$ cat config.mk
export PLATFORM = asap7
export DESIGN_NAME = amp_trig2
export DESIGN_NICKNAME = d
export VERILOG_FILES = /design/src/rtl/amp_trig2.sv
export SDC_FILE = /design/constraint.sdc
export NUM_CORES = 1
export LEC_CHECK = 0
export BUFFER_PORTS_ARGS = -buffer_cell BUFx4_ASAP7_75t_R
export CAP_MARGIN = 5
export CORE_MARGIN = 1.5
export CORE_UTILIZATION = 59
export CORNER = BC
export CTS_CLUSTER_DIAMETER = 20
export DETAILED_ROUTE_END_ITERATION = 10
export HOLD_SLACK_MARGIN = 2.0
export PLACE_DENSITY = 0.86
export SYNTH_ARGS = -nofsm -noshare
export SYNTH_HDL_FRONTEND = slang
export SYNTH_SLANG_ARGS = --single-unit
$ cat constraint.sdc
# times in ps, capacitances in fF
create_clock -name clk -period 260 [get_ports clk]
set_input_delay 39 -clock clk [delete_from_list [all_inputs] [get_ports clk]]
set_output_delay 39 -clock clk [all_outputs]
set_load 2 [all_outputs]
$ cat src/rtl/amp_trig2.sv
// Amplifier trigger generator: on an enabled rising edge of trigger_in, wait a
// captured delay, then drive amp_trig high for PULSE_LEN cycles.
module amp_trig2 #(
    parameter int unsigned PULSE_LEN = 32,
    parameter int unsigned DLY_W     = 7
) (
    input  logic             clk,
    input  logic             rst_n,
    input  logic             trigger_in,
    input  logic             trig_out_en_b,
    input  logic [DLY_W-1:0] trig_out_delay_b,
    output logic             amp_trig
);

    localparam logic [1:0] ST_IDLE  = 2'd0;
    localparam logic [1:0] ST_DELAY = 2'd1;
    localparam logic [1:0] ST_PULSE = 2'd2;

    localparam logic [7:0] PULSE_LAST = 8'(PULSE_LEN - 1);

    logic             armed_q;
    logic             trig_q;
    logic [1:0]       state_q,   state_d;
    logic [DLY_W-1:0] dly_cnt_q, dly_cnt_d;
    logic [7:0]       pls_cnt_q, pls_cnt_d;
    logic             amp_q,     amp_d;
    logic             trig_edge;

    // Reset release is taken up by armed_q on the first edge; the datapath
    // starts on the second, so trig_q still reads 0 there and a level already
    // high at release counts as an edge.
    always_ff @(posedge clk or negedge rst_n) begin
        if (!rst_n) begin
            armed_q <= 1'b0;
        end else begin
            armed_q <= 1'b1;
        end
    end

    assign trig_edge = trigger_in & ~trig_q;

    always_comb begin
        state_d   = state_q;
        dly_cnt_d = dly_cnt_q;
        pls_cnt_d = pls_cnt_q;
        amp_d     = amp_q;

        if (!trig_out_en_b) begin
            state_d   = ST_IDLE;
            dly_cnt_d = '0;
            pls_cnt_d = '0;
            amp_d     = 1'b0;
        end else begin
            case (state_q)
                ST_IDLE: begin
                    amp_d = 1'b0;
                    if (trig_edge) begin
                        state_d   = ST_DELAY;
                        dly_cnt_d = trig_out_delay_b;
                    end
                end
                ST_DELAY: begin
                    amp_d = 1'b0;
                    if (dly_cnt_q == '0) begin
                        state_d   = ST_PULSE;
                        amp_d     = 1'b1;
                        pls_cnt_d = PULSE_LAST;
                    end else begin
                        dly_cnt_d = dly_cnt_q - DLY_W'(1);
                    end
                end
                ST_PULSE: begin
                    if (pls_cnt_q == '0) begin
                        state_d = ST_IDLE;
                        amp_d   = 1'b0;
                    end else begin
                        pls_cnt_d = pls_cnt_q - 8'd1;
                    end
                end
                default: begin
                    state_d   = ST_IDLE;
                    dly_cnt_d = '0;
                    pls_cnt_d = '0;
                    amp_d     = 1'b0;
                end
            endcase
        end
    end

    always_ff @(posedge clk or negedge rst_n) begin
        if (!rst_n) begin
            trig_q    <= 1'b0;
            state_q   <= ST_IDLE;
            dly_cnt_q <= '0;
            pls_cnt_q <= '0;
            amp_q     <= 1'b0;
        end else if (armed_q) begin
            trig_q    <= trigger_in;
            state_q   <= state_d;
            dly_cnt_q <= dly_cnt_d;
            pls_cnt_q <= pls_cnt_d;
            amp_q     <= amp_d;
        end
    end

    assign amp_trig = amp_q;

endmodule

==> results.ini, run 1 <==
[outcome]
outcome = finished clean

[synthesis]
synth_cells = 131
yosysWarnings = 1
synth_fa_ha_area_share_pct = 0
synth.most_common_cell = DFFASRHQNx1
synth_seq_area_share_pct = 41.8
synth.avg_cell_area_sq_um = 0.139
synth-compound-area-share_pct = 29.2
synth_xor_area_share_pct = 0.884
synth-simple-area-share_pct = 21.6
synthArstFlopShare_pct = 100
yosys.area.top_type = DFFASRHQNx1
synthTopCellsByArea = DFFASRHQNx1 42%, AO21x1 8.2%, AND3x1 4.8%
ys.flop_type = DFFASRHQNx1
netlist_area_sq_um = 18.2
netlist_top_cells_count = 20 x DFFASRHQNx1, 17 x AO21x1, 15 x INVx1
synth_seq_cells = 20
yosysUniqueCellTypes = 31
synth_comb_area_leader = compound AO/OA/AOI/OAI gates
synth_top_area_share_pct = 41.8

[clocking]
cts_tree = done
clkTransAtPathRegs_ps = 26
clock-root-buffer = BUFx2
cts_buffers = 3
clk_path_buf_depth = 2
ctsHtreeMaxLevel = 1
clock-sinks = 20
cts_resized = 0
cts_setup_buffers = 0
clkLatencyLatePin_ps = 35
hold_buffers = 0

[detailed_routing]
drt.antenna.violating_nets = 0
dr_total_vias = 1397
drc_errors = 0
firstDrtPassIters = 2
avgViaCountPerCell = 6.88
dr.first_iter.drc_count = 46
avgRoutedWirePerCell_microns = 1.65
wl_microns = 334

[worst_setup_path]
crit_arrival_ps = 230
cp_slowest_stage_delay_ps = 71
worst-setup-path-type = flop to flop
reg2reg_from = state_q[0]
cp_slowest_cell = DFFASRHQNx1
crit_start = state_q[0]
crit_path_start_kind = flop
crit_required_ps = 283
crit_fanout = 10
path_delay_family = simple AND/OR/NAND/NOR gates
critical_path.most_common_cell = NOR2x1
endpoint_kind = flop
cp_cell_sequence = NAND2x1 -> NOR2x1 -> AND3x1 -> NOR2x1 -> AO221x2
path_buf_inv = 0

[finish]
drive_above_1_share_pct = 20.9
nFillCells = 146
area_delta_synth_final_pct = 16.9
multi_input_area_sq_um = 9.39
seq_area_sq_um = 7.58
n_antenna_cell = 0
fin_nets = 175

[timing]
setup_viol = 0
period_share_pct = 79.7
tns_ps = 0
timing.hold.ws_ps = 5.16
slew_violations = 0
rsz0062_at_grt = false
fin_crit_ps = 207
hold_viol_final = 0
fin_skew_ps = 2.78
max_freq_ghz = 4.83
worst_slew_pin_slew_ps = 65.2
relSlewSlack_pct = 79.6

[power]
power_density_nw_per_um2 = 26800
p_leak_nw = 9.79
vdd_drop_max_v = 0.0129

[die]
dieHeight_microns = 8.55
ioPinCount = 12
start_util_pct = 61.0
die_x_microns = 8.55
die-area_sq_um = 73.0
coreArea_sq_um = 29.7
rows = 20

[placement]
finalWeightedCongestion = 0.528
dp_hpwl_microns = 265
io_buffers = 11

[grt]
grt_use_total_pct = 6.08
grt_pass1_wl_microns = 552
grt_max_degree = 21
gr-total-overflow = 0
grt_pass1_vias = 1201

[hold_path]
worstHoldPathType = input pin to asynchronous set/reset pin

[run]
maxCapViolations = 0

cell type report:
type,count,share of cell area [%]
clock buffer,3,1.03
clock inverter,1,0.344
inverter,15,3.09
multi-input combinational,91,44.3
sequential,20,35.7
tap,40,5.50
tie,21,4.33
timing repair buffer,12,5.70
where the power goes:
| group | total (mW) | internal (mW) | leakage (nW) | switching (mW) |
|---|---|---|---|---|
| Clock | 0.0555 | 0.0179 | 0.179 | 0.0376 |
| Combinational | 0.311 | 0.150 | 7.46 | 0.161 |
| Sequential | 0.203 | 0.145 | 2.15 | 0.0575 |
registers in the layout (all words and copies together) (netlist names):
signal / count
amp_trig: 1
armed_q: 1
dly_cnt_q: 7
pls_cnt_q: 8
state_q: 2
trig_q: 1
through the flow:
stage                     worst slack [ps]  power (mW)  area, sq um  utilization (%)  std cells
final                                 52.9       0.569         21.2             71.3        203
after global routing                  43.6       0.588         21.2             71.3        203
after CTS                             53.4       0.567         21.2             71.3        203
after detailed placement              57.5       0.513         20.9             70.3        199
after global placement                61.7       0.509         20.9             70.3        199
after floorplan                       60.7       0.492         19.0                -        151
routing by layer:
layer | vias to the layer above | routed length, microns | GRT usage [%]
M1 | 516 | - | -
M2 | 767 | 118 | 14.1
M3 | 101 | 170 | 12.0
M4 | 13 | 36 | 1.63
M5 | 0 | 9 | 2.02
M6 | 0 | 0 | 0
M7 | - | 0 | 0
placed cells by master, fill, tap and decap left out:
master       count
OR2x2            1
OAI21x1          7
AO221x2          2
BUFx2            3
AOI21x1          4
AO21x1          17
NOR2x1           5
AND2x2           5
OR2x4            1
AO32x1           6
NAND2x1          9
AOI211x1         1
XOR2x2           1
AND4x1           3
AND5x1           2
AOI22x1          2
OAI22x1          1
INVx1           15
OR3x2            1
AND4x2           1
INVx3            1
BUFx4           11
OA21x2           5
BUFx3            1
TIEHIx1         21
OA211x2          1
DFFASRHQNx1     20
NOR3x1           1
AO22x1           1
OR3x1            3
AND3x1          10
AO221x1          1
logic make-up after synthesis:
| logic type | Yosys count |
|---|---|
| simple gates | 42 |
| compound gates | 48 |
| buf+inv | 19 |
| other cells | 1 |
| flops | 20 |
| xor+xnor | 1 |
worst register-to-register path, delay by kind of cell (launching register included):
kind,cells,stage delay [ps]
simple gates,4,100
flops,1,71
compound gates,1,25
final timing paths:
path                                end  slack [ps]  depth (start not counted)
hold reg to reg            dly_cnt_q[3]          40                          1
hold / removal             pls_cnt_q[3]           5                          1
setup / recovery           pls_cnt_q[2]          53                          5
max in group asynchronous  dly_cnt_q[4]         243                          1
setup reg to reg           pls_cnt_q[2]          53                          5
min in group clk                 trig_q          19                          3
(Power assumes the default switching activity.)
==> run 2: changes to the inputs <==
--- a/config.mk
+++ b/config.mk
@@ -8,12 +8,12 @@
 export BUFFER_PORTS_ARGS = -buffer_cell BUFx4_ASAP7_75t_R
 export CAP_MARGIN = 5
 export CORE_MARGIN = 1.5
-export CORE_UTILIZATION = 59
+export CORE_UTILIZATION = 53
 export CORNER = BC
 export CTS_CLUSTER_DIAMETER = 20
 export DETAILED_ROUTE_END_ITERATION = 10
 export HOLD_SLACK_MARGIN = 2.0
-export PLACE_DENSITY = 0.86
+export PLACE_DENSITY = 0.82
 export SYNTH_ARGS = -nofsm -noshare
 export SYNTH_HDL_FRONTEND = slang
 export SYNTH_SLANG_ARGS = --single-unit
==> constraint.sdc (replaced) <==
# times in ps, capacitances in fF
create_clock -name clk -period 170 [get_ports clk]
set_input_delay 25.5 -clock clk [delete_from_list [all_inputs] [get_ports clk]]
set_output_delay 25.5 -clock clk [all_outputs]
set_load 2 [all_outputs]
==> results.ini, run 2 (synthesis results as in run 1) <==
[detailed_routing]
drc_errors = 0  ; unchanged
wl_m3_microns = 230  ; +35%
dr.first_iter.drc_count = 45  ; -2.2%
routed-wl-m4_microns = 45  ; +25%
firstDrtPassIters = 3  ; +1
wl_microns = 426  ; +28%
drt.antenna.violating_nets = 0  ; unchanged
dr_total_vias = 1617  ; +16%
avgViaCountPerCell = 6.47  ; -6.0%
avgRoutedWirePerCell_microns = 1.70  ; +3.6%
wirelength_m2_microns = 139  ; +18%
routed.top_layer = M5

[power]
power_density_nw_per_um2 = 44100  ; +64%
vdd_drop_max_v = 0.0222  ; +72%
p_leak_nw = 14.1  ; +44%

[outcome]
violations = negative setup slack
outcome = finished with violations

[die]
start_util_pct = 54.9  ; -6.1 points
die_x_microns = 8.85  ; +3.6%
die-area_sq_um = 78.4  ; +7.3%
coreArea_sq_um = 33.1  ; +11%
dieHeight_microns = 8.85  ; +3.6%
ioPinCount = 12  ; unchanged
rows = 21  ; +5.0%

[timing]
max_freq_ghz = 5.41  ; +12%
fin_skew_ps = 2.36  ; -0.427 ps
hold_viol_final = 0  ; unchanged
setup_viol = 16  ; +16
fin_ws_ps = -15.0  ; -67.8 ps
relSlewSlack_pct = 84.1  ; +4.5 points
slew_violations = 0  ; unchanged
rsz0062_at_grt = true
fin_crit_ps = 185  ; -22.2 ps
tns_ps = -118  ; -118 ps
period_share_pct = 109  ; +29 points
worst_slew_pin_slew_ps = 50.8  ; -14.4 ps

[worst_setup_path]
reg2reg_slack_ps = -15  ; -68 ps
crit_arrival_ps = 207  ; -23 ps
crit_fanout = 5  ; -5
crit_path_start_kind = flop
worst-setup-path-type = flop to flop
crit_required_ps = 192  ; -91 ps
endpoint_kind = flop

[finish]
drive_above_1_share_pct = 39.9  ; +19 points
final_common_cell = BUFx3
stdcell_area_sq_um = 25.5  ; +20%
largest_reg_flops = 8  ; unchanged
n_antenna_cell = 0  ; unchanged
area_delta_synth_final_pct = 40.3
layout_common_cells = 45 x BUFx3, 21 x TIEHIx1, 20 x DFFASRHQNx1
reg_top3 = pls_cnt_q: 8 flops, dly_cnt_q: 7 flops, state_q: 2 flops
fin_nets = 221  ; +26%
top_register = pls_cnt_q
final_core_util_pct = 77.0  ; +5.7 points

[clocking]
clkTransAtPathRegs_ps = 23  ; -4 ps
cts_tree = done
clock-root-buffer = BUFx2
clk_path_buf_depth = 2  ; unchanged
clock-sinks = 20  ; unchanged
ctsHtreeMaxLevel = 1  ; unchanged
clkLatencyLatePin_ps = 34  ; about the same
cts_buffers = 3  ; unchanged

[grt]
grt_pass1_wl_microns = 657  ; +19%
gr-total-overflow = 0  ; unchanged
grt_use_total_pct = 6.51  ; +0.43 points
grt_pass1_vias = 1433  ; +19%
grt_max_degree = 21  ; unchanged

[hold_path]
worstHoldPathType = input pin to asynchronous set/reset pin

[placement]
finalWeightedCongestion = 0.529  ; about the same
dp_hpwl_microns = 312  ; +18%
dpl-instance-area_sq_um = 23.8  ; +14%
io_buffers = 11  ; unchanged

[run]
maxCapViolations = 0  ; unchanged

==> run 2: path summary, 6_finish.rpt <==
check | startpoint | end | depth (start not counted)
max | dly_cnt_q[1] | pls_cnt_q[2] | 5
min | rst_n | dly_cnt_q[4] | 2
max reg2reg | dly_cnt_q[1] | pls_cnt_q[2] | 5
min reg2reg | trig_q | trig_q | 1
max in group asynchronous | rst_n | dly_cnt_q[0] | 2
min in group clk | trigger_in | trig_q | 3
==> run 2: cell type report <==
type                            instances  area [sq um]
Inverter                               15         0.671
Fill cell                             150          7.60
Tap cell                               42          1.22
Sequential cell                        20          7.58
Tie cell                               21         0.919
Clock buffer                            3         0.219
Timing Repair Buffer                   58          5.28
Multi-Input combinational cell         91          9.58
==> run 2: report_power, final <==
group          switching, mW  internal [mW]
logic                  0.364          0.422
registers             0.0424          0.222
clock network         0.0504         0.0242
total                  0.457          0.668
==> run 2: per-stage QoR <==
step | cells | worst slack, ps | power, mW | hold WS (ps)
finish | 250 | -15.0 | 1.12 | 3.61
global placement | 232 | -7.65 | 0.930 | 34.5
global route | 250 | -17.5 | 1.16 | 2.03
CTS | 244 | -7.79 | 1.08 | 5.14
floorplan | 151 | -26.3 | 0.756 | 8.60
detailed placement | 232 | -8.98 | 0.947 | 34.5
==> run 2: repair_timing <==
| action | in CTS | in global routing |
|---|---|---|
| endpoints found under the setup margin | 14 | 15 |
| endpoints found under the hold margin | 20 | 0 |
| gates resized for setup | 3 | 0 |
| hold buffers | 1 | 0 |
| pin swaps | 11 | 3 |
| setup buffers | 8 | 6 |
==> run 2: routing by layer <==
metal,vias up,GRT usage [%]
M5,0,2.06
M3,115,13.7
M4,12,1.90
M7,-,0
M2,883,13.8
M1,607,-
M6,0,0
==> run 2: worst max-delay path: stages (launching register included) <==
cell	delay (ps)
DFFASRHQNx1	46
AND4x1	30
AOI211x1	25
OR3x2	37
NOR2x2	12
AO221x2	21
==> run 3: changes to the inputs <==
--- a/config.mk
+++ b/config.mk
@@ -14,6 +14,8 @@
 export DETAILED_ROUTE_END_ITERATION = 10
 export HOLD_SLACK_MARGIN = 2.0
 export PLACE_DENSITY = 0.82
+export REMOVE_ABC_BUFFERS = 1
+export SETUP_SLACK_MARGIN = 50.0
 export SYNTH_ARGS = -nofsm -noshare
 export SYNTH_HDL_FRONTEND = slang
 export SYNTH_SLANG_ARGS = --single-unit
==> results.ini, run 3 (synthesis results as in run 1) <==
[timing]
timing.hold.ws_ps = 3.26  ; -0.354 ps
fin_crit_ps = 177  ; -7.88 ps
fin_ws_ps = -7.10  ; +7.88 ps
tns_ps = -42.5  ; +75.6 ps
worst_slew_pin_slew_ps = 49.7  ; -1.09 ps
fin_skew_ps = 2.92  ; +0.565 ps
setup_viol = 11  ; -5
period_share_pct = 104  ; -4.6 points
rsz0062_at_grt = true
hold_viol_final = 0  ; unchanged
relSlewSlack_pct = 84.5  ; +0.34 points
slew_violations = 0  ; unchanged
max_freq_ghz = 5.65  ; +4.5%

[finish]
reg_top3 = pls_cnt_q: 8 flops, dly_cnt_q: 7 flops, state_q: 2 flops
fin_nets = 219  ; -0.90%
top_register = pls_cnt_q
drive_above_1_share_pct = 40.6  ; +0.68 points
area_delta_synth_final_pct = 42.2
nFillCells = 157  ; +4.7%
fin_cells = 249  ; -0.40%
final_common_cell = BUFx3
stdcell_area_sq_um = 25.8  ; +1.4%
n_antenna_cell = 0  ; unchanged
largest_reg_flops = 8  ; unchanged
layout_common_cells = 41 x BUFx3, 21 x TIEHIx1, 20 x DFFASRHQNx1

[placement]
io_buffers = 11  ; unchanged
finalWeightedCongestion = 0.525  ; -0.59%
dp_hpwl_microns = 302  ; -3.1%
dpl-instance-area_sq_um = 23.8  ; about the same
dp.cells = 233  ; +0.43%
place_ws_ps = -10.6  ; -1.59 ps

[detailed_routing]
drt.antenna.violating_nets = 0  ; unchanged
avgViaCountPerCell = 6.31  ; -2.5%
wl_microns = 408  ; -4.2%
routed-wl-m4_microns = 44  ; -2.2%
wirelength_m2_microns = 130  ; -6.5%
dr_total_vias = 1571  ; -2.8%
wl_m3_microns = 222  ; -3.5%
avgRoutedWirePerCell_microns = 1.64  ; -3.8%
routed.top_layer = M5
drc_errors = 0  ; unchanged
firstDrtPassIters = 2  ; -1
dr.first_iter.drc_count = 37  ; -18%

[outcome]
violations = negative setup slack
outcome = finished with violations

[worst_setup_path]
cp_cell_sequence = BUFx3 -> AND3x1 -> OAI21x1 -> AOI21x1 -> OAI21x1 -> AO32x1
crit_fanout = 8  ; +3
reg2reg_depth = 6  ; +1
crit_required_ps = 204  ; +13 ps
reg2reg_from = state_q[1]
reg2reg_slack_ps = -7  ; +8 ps
crit_path_start_kind = flop
path_buf_inv = 1  ; +1
cp_slowest_cell = DFFASRHQNx1
critical_path.most_common_cell = OAI21x1
worst-setup-path-type = flop to flop
endpoint_kind = flop
cp_slowest_stage_delay_ps = 55  ; +9 ps
r2r_end = dly_cnt_q[4]
crit_arrival_ps = 211  ; +5 ps
path_delay_family = compound AO/OA/AOI/OAI gates

[clocking]
clkTransAtPathRegs_ps = 26  ; +3 ps
clock-sinks = 20  ; unchanged
clock-root-buffer = BUFx2
cts_tree = done
cts_buffers = 3  ; unchanged
clkLatencyLatePin_ps = 35  ; about the same
ctsHtreeMaxLevel = 1  ; unchanged
clk_path_buf_depth = 2  ; unchanged

[die]
ioPinCount = 12  ; unchanged
dieHeight_microns = 8.85  ; unchanged
rows = 21  ; unchanged
coreArea_sq_um = 33.1  ; unchanged
die_x_microns = 8.85  ; unchanged
die-area_sq_um = 78.4  ; unchanged
start_util_pct = 54.9  ; unchanged

[grt]
grt_pass1_vias = 1512  ; +5.5%
grt_pass1_wl_microns = 664  ; +1.1%
gr-total-overflow = 0  ; unchanged
grt_use_total_pct = 6.52  ; +0.0098 points
grt_max_degree = 21  ; unchanged

[power]
p_leak_nw = 14.4  ; +1.8%
power_density_nw_per_um2 = 45400  ; +2.9%
vdd_drop_max_v = 0.0243  ; +9.3%

[run]
maxCapViolations = 0  ; unchanged

[hold_path]
worstHoldPathType = input pin to asynchronous set/reset pin

[run 3: cell count changes in the layout (fill, tap and decap cells not counted)]
cell	delta
INVx2	-1
NAND2x1	-1
NOR2x1	-1
BUFx6f	+2
BUFx4f	+1
INVx1	+1
BUFx3	-4
NAND2x2	+1
BUFx4	-1
NOR2x2	+1
AND3x1	-1
AND3x4	+1
BUFx8	+1
[run 3: area by class of cell]
cell class | instances | area (sq um) | share of cell area (%)
multi-input combinational | 91 | 9.81 | 38.0
sequential | 20 | 7.58 | 29.4
timing repair buffer | 56 | 5.23 | 20.3
tap | 42 | 1.22 | 4.74
tie | 21 | 0.919 | 3.56
inverter | 15 | 0.656 | 2.54
clock buffer | 4 | 0.394 | 1.52
[run 3: through the flow]
step | total power [mW] | util [%]
2_1_floorplan | 0.709 | -
3_3_place_gp | 0.925 | 72.1
3_5_place_dp | 0.939 | 72.1
4_1_cts | 1.14 | 77.4
5_1_grt | 1.20 | 78.1
6_report | 1.17 | 78.1
[run 3: worst max-delay path by stage]
stage | startpoint | end | depth (start not counted)
3_5_place_dp | dly_cnt_q[5] | pls_cnt_q[2] | 5
3_3_place_gp | dly_cnt_q[5] | pls_cnt_q[2] | 5
5_1_grt | state_q[1] | dly_cnt_q[4] | 6
2_1_floorplan | dly_cnt_q[1] | pls_cnt_q[1] | 5
6_report | state_q[1] | dly_cnt_q[4] | 6
4_1_cts | dly_cnt_q[0] | pls_cnt_q[0] | 6
[run 3: timing repair]
item	4_1_cts	5_1_grt
pin swaps	15	5
hold buffers	1	0
endpoints found under the setup margin	19	19
hold endpoints to repair	20	0
setup buffers	9	2
resized for setup	11	1
[run 3: where the power goes]
part / internal (mW) / switching [mW]
sequential: 0.222 / 0.0406
combinational: 0.437 / 0.367
clock: 0.0505 / 0.0556
total: 0.709 / 0.463
[run 3: metal layers]
layer | vias to the layer above | GRT usage [%]
M7 | - | 0
M6 | 0 | 0
M5 | 0 | 2.01
M4 | 11 | 1.74
M3 | 119 | 14.0
M2 | 837 | 13.8
M1 | 604 | -
